<file path="src/rtl/counter_seq_ctrl_pkg.sv">
// Shared types and constants for the two-requester counter job sequencer.
package counter_seq_pkg;

    typedef enum logic [1:0] {
        IDLE = 2'b00,
        LOAD = 2'b01,
        RUN  = 2'b10,
        FIN  = 2'b11
    } state_t;

    localparam logic [1:0] MODE_ADD3 = 2'b00;
    localparam logic [1:0] MODE_ADD1 = 2'b01;
    localparam logic [1:0] MODE_HOLD = 2'b11;

    localparam int REQ_N = 2;

endpackage

</file>
<file path="src/rtl/counter_seq_ctrl_rr_arb2.sv">
// Two-way round-robin grant; the last-served pointer moves only when a grant is taken.
// Combinational grant, registered pointer; grant is forced to zero while en is low.
module rr_arb2 (
    input  logic       clk,
    input  logic       reset,
    input  logic [1:0] req,
    input  logic       en,
    output logic [1:0] grant
);

    logic last;

    always_comb begin
        grant = 2'b00;
        if (en) begin
            case (req)
                2'b01:   grant = 2'b01;
                2'b10:   grant = 2'b10;
                2'b11:   grant = last ? 2'b01 : 2'b10;
                default: grant = 2'b00;
            endcase
        end
    end

    // Pointer resets to 1 so requester 0 wins the first tie.
    always_ff @(posedge clk or negedge reset) begin
        if (!reset)
            last <= 1'b1;
        else if (|(req & grant))
            last <= grant[1];
    end

endmodule

</file>
<file path="src/rtl/counter_seq_ctrl.sv">
// Arbitrates two counting jobs onto one shared load/step counter and returns the final count.
// Job latency N+3 cycles from accept to next possible accept; requests only accepted in IDLE.
module counter_seq_ctrl
    import counter_seq_pkg::*;
#(
    parameter int CW = 4,
    parameter int SW = 4
) (
    input  logic                 clk,
    input  logic                 reset,
    input  logic [REQ_N-1:0]     req_valid,
    output logic [REQ_N-1:0]     req_ready,
    input  logic [2*CW-1:0]      req_start,
    input  logic [3:0]           req_mode,
    input  logic [2*SW-1:0]      req_steps,
    output logic                 ctr_load,
    output logic                 ctr_count_en,
    output logic [1:0]           ctr_c,
    output logic [CW-1:0]        ctr_data,
    input  logic [CW-1:0]        ctr_count,
    output logic                 busy,
    output logic [REQ_N-1:0]     done,
    output logic [CW-1:0]        result
);

    state_t          state;
    state_t          state_nxt;
    logic [CW-1:0]   job_start;
    logic [1:0]      job_mode;
    logic [SW-1:0]   job_steps;
    logic [SW-1:0]   remaining;
    logic            job_owner;
    logic [1:0]      grant;
    logic            accept;
    logic            sel;

    rr_arb2 u_arb (
        .clk   (clk),
        .reset (reset),
        .req   (req_valid),
        .en    (state == IDLE),
        .grant (grant)
    );

    assign req_ready = grant;
    assign accept    = |(req_valid & grant);
    assign sel       = grant[1];

    always_comb begin
        state_nxt = state;
        case (state)
            IDLE:    if (accept) state_nxt = LOAD;
            LOAD:    state_nxt = (job_steps == '0) ? FIN : RUN;
            RUN:     if (remaining == SW'(1)) state_nxt = FIN;
            FIN:     state_nxt = IDLE;
            default: state_nxt = IDLE;
        endcase
    end

    // Job fields are captured only on the accept edge, so later req_* changes cannot disturb a running job.
    always_ff @(posedge clk or negedge reset) begin
        if (!reset) begin
            state     <= IDLE;
            job_start <= '0;
            job_mode  <= '0;
            job_steps <= '0;
            remaining <= '0;
            job_owner <= 1'b0;
        end else begin
            state <= state_nxt;
            if (state == IDLE && accept) begin
                job_start <= sel ? req_start[2*CW-1:CW] : req_start[CW-1:0];
                job_mode  <= sel ? req_mode[3:2]        : req_mode[1:0];
                job_steps <= sel ? req_steps[2*SW-1:SW] : req_steps[SW-1:0];
                job_owner <= sel;
            end
            if (state == LOAD)
                remaining <= job_steps;
            else if (state == RUN)
                remaining <= remaining - SW'(1);
        end
    end

    always_comb begin
        ctr_load     = 1'b0;
        ctr_count_en = 1'b0;
        ctr_c        = 2'b00;
        ctr_data     = '0;
        busy         = (state != IDLE);
        done         = '0;
        result       = '0;
        case (state)
            LOAD: begin
                ctr_load = 1'b1;
                ctr_data = job_start;
            end
            RUN: begin
                ctr_count_en = 1'b1;
                ctr_c        = job_mode;
            end
            FIN: begin
                done[job_owner] = 1'b1;
                result          = ctr_count;
            end
            default: ;
        endcase
    end

endmodule
</file>
<file path="config.mk">
export PLATFORM = ihp-sg13g2
export DESIGN_NAME = counter_seq_ctrl
export DESIGN_NICKNAME = d
export VERILOG_FILES = /design/src/rtl/counter_seq_ctrl_pkg.sv /design/src/rtl/counter_seq_ctrl_rr_arb2.sv /design/src/rtl/counter_seq_ctrl.sv
export SDC_FILE = /design/constraint.sdc
export NUM_CORES = 1
export LEC_CHECK = 0
export ABC_CLOCK_PERIOD_IN_PS = 1580
export CORE_MARGIN = 18
export CORE_UTILIZATION = 30
export DETAILED_ROUTE_END_ITERATION = 10
export DONT_BUFFER_PORTS = 1
export HOLD_SLACK_MARGIN = 0.12
export PLACE_DENSITY = 0.52
export SLEW_MARGIN = 5
export SYNTH_ARGS = -nofsm -noshare
export SYNTH_HDL_FRONTEND = slang
export SYNTH_SLANG_ARGS = --single-unit
export TNS_END_PERCENT = 10
</file>
<file path="constraint.sdc">
create_clock -name clk -period 1.58 [get_ports clk]
set_clock_uncertainty 0.2 [all_clocks]
set_input_delay 0.158 -clock clk [delete_from_list [all_inputs] [get_ports clk]]
set_output_delay 0.158 -clock clk [all_outputs]
set_load 0.03 [all_outputs]
</file>
# After elaboration in Yosys (flattened, before gate mapping)

Cells that the tools add are included.

Register bits after elaboration: 18
Input bits: 28
Logic and storage cells: 48

$add $sub $neg: 1
$lt $le $gt $ge: 2
Eq/ne operators: 9
Multiplexer cells: 20
Bitwise logic cells: 1
Reductions and logical operators: 8

Operators with widths:

| operator                                                                      | count |
|---|---|
| 4-bit 2-to-1 mux                                                              | 6 |
| 2-bit 2-to-1 mux                                                              | 7 |
| 2-bit equality test (second input constant)                                   | 4 |
| 2-bit case mux with 4 select lines                                            | 1 |
| 2-bit case mux with 3 select lines                                            | 1 |
| 2-bit by 1-bit equality test with 1-bit output (second input constant)        | 2 |
| 4-bit by 1-bit equality test with 1-bit output (second input constant)        | 1 |
| 4-bit logical NOT                                                             | 1 |
| 1-bit 2-to-1 mux                                                              | 4 |
| 2-bit != test (second input constant)                                         | 2 |
| 2-bit nonzero test                                                            | 2 |
| 4-bit by 1-bit subtractor with 4-bit output (second input constant)           | 1 |
| 2-bit bitwise AND                                                             | 1 |
| 1-bit logical AND                                                             | 2 |
| 2-bit logical NOT                                                             | 1 |
| 1-bit by 2-bit less-than comparator with 1-bit output (second input constant) | 1 |
| 2-bit AND reduction                                                           | 1 |
| 2-bit OR reduction                                                            | 1 |
| 1-bit demux with 1-bit select                                                 | 1 |
| 1-bit >= comparator (second input constant)                                   | 1 |

# Depth between registers and ports, before layout

Gate-level depths: netlist (run 1).

Depth in word-level cells: 7
Gate-level depth with buffers: 6
Gate-level depth less buffers: 5

# Cells and area by module

A second synthesis (run 1) with hierarchy kept.

Cells, all modules: 98
Area, all modules: 1868.8 um^2

Modules (own cells, without submodules):

| module           | times used | cells each | area each (um^2) | sequential area each (um^2) |
|---|---|---|---|---|
| counter_seq_ctrl | 1          | 90         | 1752.7           | 832.8 |
| rr_arb2          | 1          | 8          | 116.1            | 49.0 |

# Worst setup path before layout (run 1)

Ideal clock, no wire load.

Path kind: reg-to-output
From: register state[0]
To: output port ctr_data[0]
Data arrival time: 0.923 ns
Slack: 0.299 ns
Stages on the path, launching flop included: 4
Path buffers: 1
Cell sequence: dfrbpq_1 -> buf_2 -> nor2b_1 -> and2_1

Word-level cells in the longest chain between the ends: 2

RTL lines:

| what                                           | RTL line               | RTL |
|---|---|---|
| start: declaration                             | counter_seq_ctrl.sv:26 | `state_t state;` |
| start signal: assignment                       | counter_seq_ctrl.sv:70 | `state <= state_nxt;` |
| 2-bit by 1-bit equality test with 1-bit output | counter_seq_ctrl.sv:92 | `case (state)` |
| 4-bit 2-to-1 mux                               | counter_seq_ctrl.sv:92 |  |
| end: declaration                               | counter_seq_ctrl.sv:19 | `output logic [CW-1:0] ctr_data,` |

No other way between the ends.

# Worst setup path in the final report (run 1)

From: input port req_valid[0]
To: register u_arb.last

Word-level cells in the longest chain between the ends: 5
Elaborated cells between the ends (all ways): 7
Classes of those cells: eq/ne (3); mux (2); bitwise (1); reduce/logical (1)

RTL lines:

| what                                                                                  | RTL line                       | RTL |
|---|---|---|
| start: declaration                                                                    | counter_seq_ctrl.sv:11         | `input logic [REQ_N-1:0] req_valid,` |
| 2-bit equality test or 2-bit by 1-bit equality test with 1-bit output (tied branches) | counter_seq_ctrl_rr_arb2.sv:16 | `case (req)` |
| 2-bit case mux with 3 select lines *                                                  | counter_seq_ctrl_rr_arb2.sv:16 |  |
| 2-bit 2-to-1 mux *                                                                    | counter_seq_ctrl_rr_arb2.sv:15 | `if (en) begin` |
| named net req_ready[1]                                                                | counter_seq_ctrl.sv:12         | `output logic [REQ_N-1:0] req_ready,` |
| 2-bit bitwise AND                                                                     | counter_seq_ctrl_rr_arb2.sv:29 | `else if (\|(req & grant))` |
| 2-bit OR reduction                                                                    | counter_seq_ctrl_rr_arb2.sv:29 |  |
| end signal: assignment                                                                | counter_seq_ctrl_rr_arb2.sv:30 | `last <= grant[1];` |
| end: declaration                                                                      | counter_seq_ctrl_rr_arb2.sv:11 | `logic last;` |

The timed path passes the listed nets; every way through them passes the cells marked *.
A chain may end at the register's enable or synchronous reset.

==> results by group, run 1 <==
Pwr
  • Seq pwr share: 49.7%
  • Pwr dens: 871 mW/mm2
  • Switch share: 32.1%
  • Logic gate share of total power: 39.5%
  • Maximum vdd drop: 5.75 mV
  • Clk pwr share: 10.8%
  • Internal: 0.00141 W
  • LEAKAGE: 226 nW
  • Net load switching power: 0.000669 W

Global route
  • Pin count of the biggest net entering global routing: 19
  • Antenna violations before repair: 0
  • Vias in the first global route: 925
  • Global-route wire length before repair: 6.63 mm
  • Global Route Usage Sum: 4.91%
  • Overflow after GRT: 0

Yosys
  • Avg Inst Size Synth: 15.4 um2
  • Synth top area share: 49.7%
  • Most common cell in the netlist: dfrbpq_1
  • Synth warn: 1
  • Main synth FF type: dfrbpq_1
  • Synth Instances: 115
  • Distinct cells, synth: 23
  • Post-synth top cells: 18 x dfrbpq_1, 14 x and2_1, 12 x inv_1
  • Area leader, netlist: dfrbpq_1
  • #FFs+latches synth: 18
  • Synth Cell Area: 0.00177 mm2
  • Top cells by area, synth: dfrbpq_1 50%, and2_1 7.2%, a22oi_1 6.1%, a21oi_1 5.1%, o21ai_1 4.6%
  • Syn_nets: 143
  • Seq/Total Area, Yosys: 49.7%

Timing
  • Max-fanout violation count: 0
  • Fin crit period: 1470 ps
  • Hold violation total from the final report: 0
  • Worst slew pin tran: 407 ps
  • Period utilization: 93.2%
  • Pins over their slew limit: 0
  • Worst slew margin: 83.8%
  • Hold_ws: 119 ps
  • Fin worst setup slack: 107 ps
  • Fmax: 0.679 GHz
  • Unrepaired setup endpoints after global routing: false
  • Setup violators final: 0
  • Total negative slack: 0 ps

Placement
  • Pre-CTS setup slack: 283 ps
  • IO buf count: 0
  • HPWL Detailed: 3.04 mm
  • RePlAce Congestion: 0.554

Cells and area
  • Ant diodes: 0
  • Synth-to-layout area growth: 34.7%
  • Total Nets Final: 189
  • # fillers: 366
  • Post-Route Utilization: 41.4%
  • Layout cell share with drive strength beyond 1: 5.59%

CTS
  • Total CTS buffers: 5
  • CTS Sinks: 18
  • Clock tree buffer depth: 2
  • Clock Latency Late Sink: 190 ps
  • H-tree lvl count: 2
  • TritonCTS clock tree: done
  • Clk root buf: buf_4
  • Worst-path clk slew: 40 ps

Die
  • # IOs: 45
  • Die area: 0.0127 mm2
  • Tapcell Cnt: 0
  • Starting Density: 30.8%
  • Die Y: 113 um
  • Core Region: 0.00577 mm2
  • Rows: 20
  • Die width: 113 um

Critical path
  • Worst flop-to-flop path startpoint: state[1]
  • Arrival @ worst endpoint: 1340 ps
  • Crit path from: req_valid[0]
  • Worst r2r dst: u_arb.last
  • End of the critical path: u_arb.last
  • WP data required: 1450 ps
  • Setup Crit Path Kind: in2reg
  • Startpoint types: input port
  • CP Max Fanout: 8
  • CP Capture Type: flip-flop
  • R2R depth: 6
  • FF-to-FF setup slack: 130 ps

Run status
  • Status: finished clean

Job
  • Max-cap violation count: 0

Detailed routing
  • 1st-pass router iterations: 4
  • Routed vias: 941
  • Final wirelength: 4.40 mm
  • Vias per Instance: 5.84
  • Iteration-0 DRC Markers: 52
  • DRC Markers: 0
  • Routed length per placed instance: 27.3 um
  • Post-route ant nets: 0

Worst hold path
  • Hold path startpoint: state[1]
  • Worst min-delay path class: reg2reg
  • Hold Path Depth: 1
-- worst max-delay path: stages --
cell	delay, ps
dlygate4sd3_1	390
nand2b_1	60
nand3_1	170
inv_4	130
nor2_1	60
dlygate4sd3_1	380
-- worst min path at each step --
stage | endpoint | slack (ps)
finish | remaining[3] | 120
global route | remaining[3] | 140
CTS | job_steps[1] | 130
detailed placement | job_mode[0] | 60
global placement | job_mode[0] | 60
floorplan | job_mode[0] | 60
-- cells by family after synthesis --
group	Yosys count	share of synthesized area (%)
and+or+nand+nor	43	21.2
AOI/OAI and AO/OA	29	15.8
buffers and inverters	19	7.77
DFF	18	49.7
xor gates and xnor gates	3	2.45
muxes	3	3.07
-- flip-flops by register name, summed over array words and instances, names as in the netlist --
register / count
job_mode: 2
state: 2
job_owner: 1
u_arb.last: 1
job_start: 4
job_steps: 4
remaining: 4
-- repair_timing --
action	in CTS	in global routing
endpoints found under the hold margin	30	0
endpoints found under the setup margin	0	1
hold buffers	30	0
resized for setup	0	2
setup buffers	0	6
-- layout make-up --
cell class / instances / area [um2] / share of cell area [%]
Sequential cell: 18 / 885 / 37.1
Multi-Input combinational cell: 78 / 755 / 31.6
Timing Repair Buffer: 45 / 590 / 24.7
Inverter: 13 / 76.2 / 3.19
Clock buffer: 5 / 72.6 / 3.04
Clock inverter: 2 / 10.9 / 0.456
-- layer usage --
layer,wire [um],track usage [%]
Metal4,76,0
Metal5,3,0
Metal2,2490,12.9
Metal3,1840,7.45
-- through the flow --
step                instance area (um2)  std cells  power, W
floorplan                          1770        115   0.00157
global placement                   1760        116   0.00169
detailed placement                 1760        116   0.00170
CTS                                2340        153   0.00206
global route                       2390        161   0.00222
finish                             2390        161   0.00208
-- placed cells by master (no fill, tap or decap) --
cell and count:
inv_4 1, o21ai_1 9, dfrbpq_2 2, a21oi_1 10, buf_4 5, dlygate4sd3_1 29, xor2_1 1, nor4_1 2
nand2b_1 2, nand3_1 2, mux2_1 3, and2_1 14, nor2_1 5, nor2b_1 5, xnor2_1 2, nor3_1 2
inv_1 14, nand2_1 8, and3_1 1, a22oi_1 10, buf_1 16, dfrbpq_1 16, nor2_2 1, or2_1 1
-- power groups by stage --
stage               combinational [W]  sequential, W  clock, W
floorplan                    0.000567        0.00100         0
global placement             0.000643        0.00104         0
global route                 0.000905        0.00106  0.000249
CTS                          0.000797        0.00104  0.000229
detailed placement           0.000655        0.00104         0
finish                       0.000823        0.00103  0.000224
Note: power is estimated with default switching activity, not from simulation.
==> run 2, diff against run 1 <==
Settings changed: GPL_TIMING_DRIVEN set to 0, SYNTH_HIERARCHICAL set to 1.
==> run 2 against run 1 <==
The flow now finishes with violations (negative setup slack). Non-clock buffer count fell by 4. Global-route usage fell by 0.18 points. Worst hold slack improved by 6.4 ps. Sequential share of layout area fell by 1.8 points. Critical endpoint is now job_start[0]. Via count fell by 13%. Final cell count fell by 12%. Wire length fell by 1.7%. Largest power group unchanged. Count of clock-buffer cells in the layout did not move. Largest cell class is now multi-input combinational cells. Area after synthesis rose by 5.3%. Die area rose by 3.6%.
==> results by group, run 2 <==
CTS
  • Worst-path clk slew: 40 ps (about the same)
  • CTS Sinks: 18 (unchanged)
  • TritonCTS clock tree: done (unchanged)
  • H-tree lvl count: 2 (unchanged)
  • Clock tree buffer depth: 2 (unchanged)
  • Total CTS buffers: 5 (unchanged)
  • Clk root buf: buf_4 (unchanged)
  • Clock Latency Late Sink: 190 ps (about the same)

Yosys
  • Main synth FF type: dfrbpq_1 (unchanged)
  • #FFs+latches synth: 18 (unchanged)
  • Syn_nets: 126 (was 143)
  • Synth Cell Area: 0.00187 mm2 (was 0.00177 mm2)
  • Post-synth top cells: 25 x mux2_1, 18 x dfrbpq_1, 14 x and2_1 (was 18 x dfrbpq_1, 14 x and2_1, 12 x inv_1)
  • Synth top area share: 47.2% (was 49.7%)
  • Seq/Total Area, Yosys: 47.2% (was 49.7%)
  • Synth Instances: 98 (was 115)
  • Area leader, netlist: dfrbpq_1 (unchanged)
  • Most common cell in the netlist: mux2_1 (was dfrbpq_1)
  • Top cells by area, synth: dfrbpq_1 47%, mux2_1 24%, and2_1 6.8%, buf_8 2.5%, nor2b_1 2.4% (was dfrbpq_1 50%, and2_1 7.2%, a22oi_1 6.1%, a21oi_1 5.1%, o21ai_1 4.6%)
  • Distinct cells, synth: 22 (was 23)
  • Synth warn: 4 (was 1)
  • Avg Inst Size Synth: 19.1 um2 (was 15.4 um2)

Die
  • Starting Density: 31.6% (was 30.8%)
  • Core Region: 0.00591 mm2 (was 0.00577 mm2)
  • # IOs: 45 (unchanged)
  • Die area: 0.0132 mm2 (was 0.0127 mm2)
  • Die width: 115 um (was 113 um)
  • Tapcell Cnt: 0 (unchanged)
  • Rows: 20 (unchanged)
  • Die Y: 115 um (was 113 um)

Pwr
  • Total power: 0.00209 W (was 0.00208 W)
  • Internal: 0.00150 W (was 0.00141 W)
  • Seq pwr share: 49.4% (was 49.7%)
  • Clk pwr share: 10.7% (was 10.8%)
  • Maximum vdd drop: 6.51 mV (was 5.75 mV)
  • Net load switching power: 0.000592 W (was 0.000669 W)
  • Pwr dens: 832 mW/mm2 (was 871 mW/mm2)
  • Logic gate share of total power: 39.9% (was 39.5%)
  • Switch share: 28.3% (was 32.1%)
  • LEAKAGE: 232 nW (was 226 nW)

Detailed routing
  • Post-route ant nets: 0 (unchanged)
  • Vias per Instance: 5.78 (was 5.84)
  • Routed wl Metal3: 1.70 mm (was 1.84 mm)
  • DRT Metal2 WL: 2.61 mm (was 2.49 mm)
  • Routed length per placed instance: 30.5 um (was 27.3 um)
  • 1st-pass router iterations: 3 (was 4)
  • Iteration-0 DRC Markers: 79 (was 52)
  • Routed vias: 821 (was 941)
  • Final wirelength: 4.33 mm (was 4.40 mm)
  • DRC Markers: 0 (unchanged)
  • Metal4 WL post-DR: 17 um (was 76 um)

Timing
  • Worst slew margin: 77.5% (was 83.8%)
  • Hold violation total from the final report: 0 (unchanged)
  • Hold_ws: 125 ps (was 119 ps)
  • Pins over their slew limit: 0 (unchanged)
  • Fmax: 0.611 GHz (was 0.679 GHz)
  • Period utilization: 104% (was 93.2%)
  • Fin worst setup slack: -56.0 ps (was 107 ps)
  • Total negative slack: -460 ps (was 0 ps)
  • Setup violators final: 11 (was 0)
  • Max-fanout violation count: 0 (unchanged)
  • Unrepaired setup endpoints after global routing: true (was false)
  • Worst slew pin tran: 564 ps (was 407 ps)
  • Fin crit period: 1640 ps (was 1470 ps)

Cells and area
  • Layout cell share with drive strength beyond 1: 14.1% (was 5.59%)
  • Post-Layout Cell Count: 142 (was 161)
  • Most frequent cells in the layout: 25 x mux2_1, 25 x dlygate4sd3_1, 16 x dfrbpq_1 (was 29 x dlygate4sd3_1, 16 x buf_1, 16 x dfrbpq_1)
  • Ant diodes: 0 (unchanged)
  • # fillers: 357 (was 366)
  • Synth-to-layout area growth: 34.6% (was 34.7%)
  • Total Nets Final: 170 (was 189)
  • Top Registers: job_start: 4 flops, job_steps: 4 flops, remaining: 4 flops (unchanged)

Placement
  • HPWL Detailed: 2.87 mm (was 3.04 mm)
  • Pre-CTS setup slack: -516 ps (was 283 ps)
  • RePlAce Congestion: 0.541 (was 0.554)
  • # placed instances: 102 (was 116)
  • IO buf count: 0 (unchanged)

Global route
  • Global-route wire length before repair: 6.40 mm (was 6.63 mm)
  • Antenna violations before repair: 0 (unchanged)
  • Vias in the first global route: 824 (was 925)
  • Pin count of the biggest net entering global routing: 19 (unchanged)
  • Overflow after GRT: 0 (unchanged)
  • Global Route Usage Sum: 4.73% (was 4.91%)

Worst hold path
  • Worst min-delay path class: reg2reg (unchanged)
  • Hold EP: job_mode[0] (was remaining[3])
  • Hold Path Depth: 1 (unchanged)
  • Hold path startpoint: job_mode[0] (was state[1])

Critical path
  • FF-to-FF setup slack: -60 ps (was 130 ps)
  • Arrival @ worst endpoint: 1510 ps (was 1340 ps)
  • Startpoint types: flip-flop (was input port)
  • Worst flop-to-flop path startpoint: state[0] (was state[1])
  • R2R depth: 9 (was 6)
  • Setup Crit Path Kind: reg2reg (was in2reg)
  • CP Max Fanout: 8 (unchanged)
  • Worst r2r dst: job_start[0] (was u_arb.last)
  • WP data required: 1450 ps (about the same)
  • CP Capture Type: flip-flop (unchanged)

Run status
  • Status: finished with violations (was finished clean)
  • Failing checks: negative setup slack

Job
  • Max-cap violation count: 0 (unchanged)
==> run 2: changes by cell type after synthesis, sizes merged, moves of 3 or more <==
| cell | delta |
|---|---|
| inv | -10 |
| mux2 | +22 |
| o21ai | -5 |
| nor2 | -3 |
| a21oi | -8 |
| a22oi | -9 |
==> run 2: kinds of logic after synthesis <==
group / share of synthesized area [%]
buf+inv: 4.27
simple gates: 19.2
flops: 47.2
mux: 24.3
compound gates: 3.49
xor+xnor: 1.55
==> run 2: how the worst max path moves through the flow <==
stage                     depth (start not counted)      from            to
after detailed placement                         11  state[1]   job_mode[0]
after global routing                              9  state[0]  job_steps[1]
after CTS                                        10  state[1]  job_start[1]
after global placement                            8  state[1]  job_steps[1]
after floorplan                                   9  state[1]   job_mode[0]
final                                             9  state[0]  job_start[0]
==> run 2: critical path, cell delays in order, from the launching register on <==
cell and delay (ps):
dfrbpq_2 190, or2_2 220, inv_4 50, nand2_2 70, a21oi_2 200, a22oi_1 140
nor2_2 120, buf_8 110, buf_16 70, mux2_1 150
==> run 2: power by group through the flow <==
stage | Combinational [W] | Clock, W | Sequential (W)
finish | 0.000836 | 0.000223 | 0.00103
global route | 0.000904 | 0.000250 | 0.00106
CTS | 0.000852 | 0.000228 | 0.00104
detailed placement | 0.000695 | 0 | 0.00104
global placement | 0.000662 | 0 | 0.00103
floorplan | 0.000596 | 0 | 0.00100
==> run 2: metal layers <==
| layer | vias up | part of all wire (%) | track usage (%) |
|---|---|---|---|
| Metal1 | 442 | - | - |
| Metal2 | 373 | 60 | 13.0 |
| Metal3 | 6 | 39 | 6.69 |
| Metal4 | 0 | 0.39 | 0 |
| Metal5 | - | 0 | 0 |
==> run 2: cell type report <==
cell class	instances	area, um2	share of cell area, %
buffer	3	39.9	1.59
clock buffer	5	72.6	2.89
sequential	18	885	35.2
inverter	3	23.6	0.938
multi-input combinational	73	924	36.7
timing repair buffer	38	559	22.2
clock inverter	2	10.9	0.433
==> run 2: through the flow <==
stage | util, % | area (um2)
floorplan | - | 1880
global placement | 31.7 | 1880
detailed placement | 32.2 | 1910
CTS | 42.2 | 2500
global route | 42.5 | 2510
finish | 42.5 | 2510
==> run 2: what timing repair did <==
item | 4_1_cts | 5_1_grt
setup buffers | 7 | 1
gates resized for setup | 16 | 3
pin swaps | 4 | 4
hold buffers | 23 | 2
hold endpoints to repair | 30 | 1
setup endpoints to repair | 18 | 19
==> run 3, diff against run 2 <==
==> constraint.sdc (replaced) <==
create_clock -name clk -period 1.58 [get_ports clk]
set_clock_uncertainty 0.2 [all_clocks]
set_input_delay 0.237 -clock clk [delete_from_list [all_inputs] [get_ports clk]]
set_output_delay 0.237 -clock clk [all_outputs]
set_load 0.03 [all_outputs]
==> run 3 against run 2 <==
The flow still finishes with violations (negative setup slack). Fmax up 2.6%. Core utilization up 0.092 points. Worst hold slack about the same. Critical path depth unchanged. Non-clock buffer count up 1. Count of clock-buffer cells in the layout unchanged. Sequential power about the same. Clock power about the same. Register-to-register slack better by 40 ps. Via count up 0.73%. Final cell count up 0.70%. Die area unchanged. Critical path type unchanged.
==> results by group, run 3 (synthesis gave the netlist of run 2 again) <==
Timing
  • Fin worst setup slack: -13.9 ps (was -56.0 ps)
  • Worst slew pin tran: 460 ps (was 564 ps)
  • Fin crit period: 1590 ps (was 1640 ps)
  • Pins over their slew limit: 0 (unchanged)
  • Fmax: 0.627 GHz (was 0.611 GHz)
  • Unrepaired setup endpoints after global routing: true (unchanged)
  • Worst slew margin: 81.6% (was 77.5%)
  • Setup violators final: 9 (was 11)
  • Max-fanout violation count: 0 (unchanged)
  • Period utilization: 101% (was 104%)
  • Hold_ws: 125 ps (about the same)
  • Hold violation total from the final report: 0 (unchanged)

Die
  • Die width: 115 um (unchanged)
  • Die Y: 115 um (unchanged)
  • Starting Density: 31.6% (unchanged)
  • Die area: 0.0132 mm2 (unchanged)
  • # IOs: 45 (unchanged)
  • Tapcell Cnt: 0 (unchanged)
  • Rows: 20 (unchanged)
  • Core Region: 0.00591 mm2 (unchanged)

CTS
  • Clock Latency Late Sink: 190 ps (about the same)
  • Clock tree buffer depth: 2 (unchanged)
  • Clk root buf: buf_4 (unchanged)
  • TritonCTS clock tree: done (unchanged)
  • H-tree lvl count: 2 (unchanged)
  • CTS Sinks: 18 (unchanged)
  • Worst-path clk slew: 40 ps (about the same)
  • Total CTS buffers: 5 (unchanged)

Detailed routing
  • Routed length per placed instance: 29.8 um (was 30.5 um)
  • DRC Markers: 0 (unchanged)
  • Final wirelength: 4.26 mm (was 4.33 mm)
  • Post-route ant nets: 0 (unchanged)
  • Iteration-0 DRC Markers: 82 (was 79)
  • Vias per Instance: 5.78 (about the same)
  • 1st-pass router iterations: 4 (was 3)
  • Routed vias: 827 (was 821)

Placement
  • RePlAce Congestion: 0.541 (unchanged)
  • IO buf count: 0 (unchanged)
  • HPWL Detailed: 2.87 mm (unchanged)

Cells and area
  • Layout cell share with drive strength beyond 1: 16.1% (was 14.1%)
  • Most frequent cells in the layout: 25 x mux2_1, 24 x dlygate4sd3_1, 16 x dfrbpq_1 (was 25 x mux2_1, 25 x dlygate4sd3_1, 16 x dfrbpq_1)
  • Top Registers: job_start: 4 flops, job_steps: 4 flops, remaining: 4 flops (unchanged)
  • Total Nets Final: 171 (was 170)
  • Ant diodes: 0 (unchanged)
  • Most common cell after layout, fill and taps aside: mux2_1
  • Synth-to-layout area growth: 34.9% (was 34.6%)
  • Post-Route Utilization: 42.6% (was 42.5%)

Critical path
  • CP Capture Type: flip-flop (unchanged)
  • Worst flop-to-flop path startpoint: state[0] (unchanged)
  • Critical Path, Cell by Cell: or2_2 > inv_4 > nand2_2 > a21oi_2 > a22oi_1 > nor2_2 > buf_8 > buf_2 > mux2_1 (was or2_2 > inv_4 > nand2_2 > a21oi_2 > a22oi_1 > nor2_2 > buf_8 > buf_16 > mux2_1)
  • R2R depth: 9 (unchanged)
  • Arrival @ worst endpoint: 1470 ps (was 1510 ps)
  • CP Max Fanout: 4 (was 8)
  • End of the critical path: job_start[3] (was job_start[0])
  • Crit path from: state[0] (unchanged)
  • Critical path's largest stage delay: 210 ps (was 220 ps)
  • CP max-delay cell: or2_2 (unchanged)
  • FF-to-FF setup slack: -10 ps (was -60 ps)
  • WP data required: 1450 ps (about the same)
  • Startpoint types: flip-flop (unchanged)
  • Worst r2r dst: job_start[3] (was job_start[0])
  • Setup Crit Path Kind: reg2reg (unchanged)

Job
  • Max-cap violation count: 0 (unchanged)

Pwr
  • Clk pwr share: 10.7% (about the same)
  • LEAKAGE: 232 nW (about the same)
  • Seq pwr share: 49.1% (was 49.4%)
  • Internal: 0.00151 W (was 0.00150 W)
  • Switch share: 28.0% (was 28.3%)
  • Logic gate share of total power: 40.2% (was 39.9%)
  • Maximum vdd drop: 6.20 mV (was 6.51 mV)
  • Pwr dens: 833 mW/mm2 (was 832 mW/mm2)
  • Net load switching power: 0.000588 W (was 0.000592 W)

Run status
  • Status: finished with violations (unchanged)
  • Failing checks: negative setup slack (unchanged)

Global route
  • Pin count of the biggest net entering global routing: 19 (unchanged)
  • Global-route wire length before repair: 6.31 mm (was 6.40 mm)
  • Vias in the first global route: 838 (was 824)
  • Overflow after GRT: 0 (unchanged)
  • Antenna violations before repair: 0 (unchanged)
  • Global Route Usage Sum: 4.66% (was 4.73%)

Worst hold path
  • Worst min-delay path class: reg2reg (unchanged)
[run 3: cell types whose count changed in the layout (fill, tap and decap cells not counted), sizes merged]
cell         change
buf              +2
dlygate4sd3      -1
[run 3: layout make-up]
cell class / count / area (um2)
Fill cell: 357 / 3390
Sequential cell: 18 / 885
Clock inverter: 2 / 10.9
Inverter: 3 / 23.6
Multi-Input combinational cell: 73 / 929
Buffer: 3 / 39.9
Timing Repair Buffer: 39 / 559
Clock buffer: 5 / 72.6
[run 3: per-stage QoR]
| step | TNS [ps] | area (um2) | setup slack, ps | total power [W] | std cells |
|---|---|---|---|---|---|
| 5_1_grt | -660 | 2520 | -75.6 | 0.00222 | 143 |
| 4_1_cts | -565 | 2490 | -61.2 | 0.00212 | 137 |
| 3_3_place_gp | -681 | 1880 | -78.4 | 0.00169 | 98 |
| 3_5_place_dp | -4900 | 1910 | -516 | 0.00173 | 102 |
| 2_1_floorplan | 0 | 1880 | 16.2 | 0.00160 | 98 |
| 6_report | -68.7 | 2520 | -13.9 | 0.00210 | 143 |
[run 3: worst min path at each step]
stage	to	cells after the start	start	slack, ps
after global routing	job_mode[0]	1	job_mode[0]	140
after CTS	job_start[1]	2	req_start[5]	70
after floorplan	job_mode[0]	1	job_mode[0]	100
final	job_mode[0]	1	job_mode[0]	130
after detailed placement	job_start[2]	1	job_start[2]	110
after global placement	job_start[2]	1	job_start[2]	110
[run 3: power by group through the flow]
stage | Clock (W) | Sequential, W | Combinational [W]
after global routing | 0.000250 | 0.00106 | 0.000914
after global placement | 0 | 0.00103 | 0.000662
final | 0.000224 | 0.00103 | 0.000845
after detailed placement | 0 | 0.00104 | 0.000695
after floorplan | 0 | 0.00100 | 0.000596
after CTS | 0.000228 | 0.00104 | 0.000856
[run 3: what timing repair did]
item                                    in CTS  in global routing
gates resized for setup                     18                  4
pin swaps                                    4                  4
hold buffers                                22                  2
endpoints found under the setup margin      21                 20
hold endpoints to repair                    29                  1
setup buffers                                7                  3
[run 3: layer usage]
metal   global-route usage [%]  up-vias  wire, um  part of all wire (%)
Metal1                       -      444         -                     -
Metal2                    12.8      371      2560                    60
Metal3                    6.64       12      1670                    39
Metal4                       0        0        32                  0.75
Metal5                       0        -         0                     0
[run 3: critical path: cells and delay by family, from the launching register on]
family                 cells  cell delay, ps
multiplexers               1             150
AND/OR/NAND/NOR            3             380
flip-flops                 1             190
AO/OA/AOI/OAI              2             340
buffers and inverters      3             230
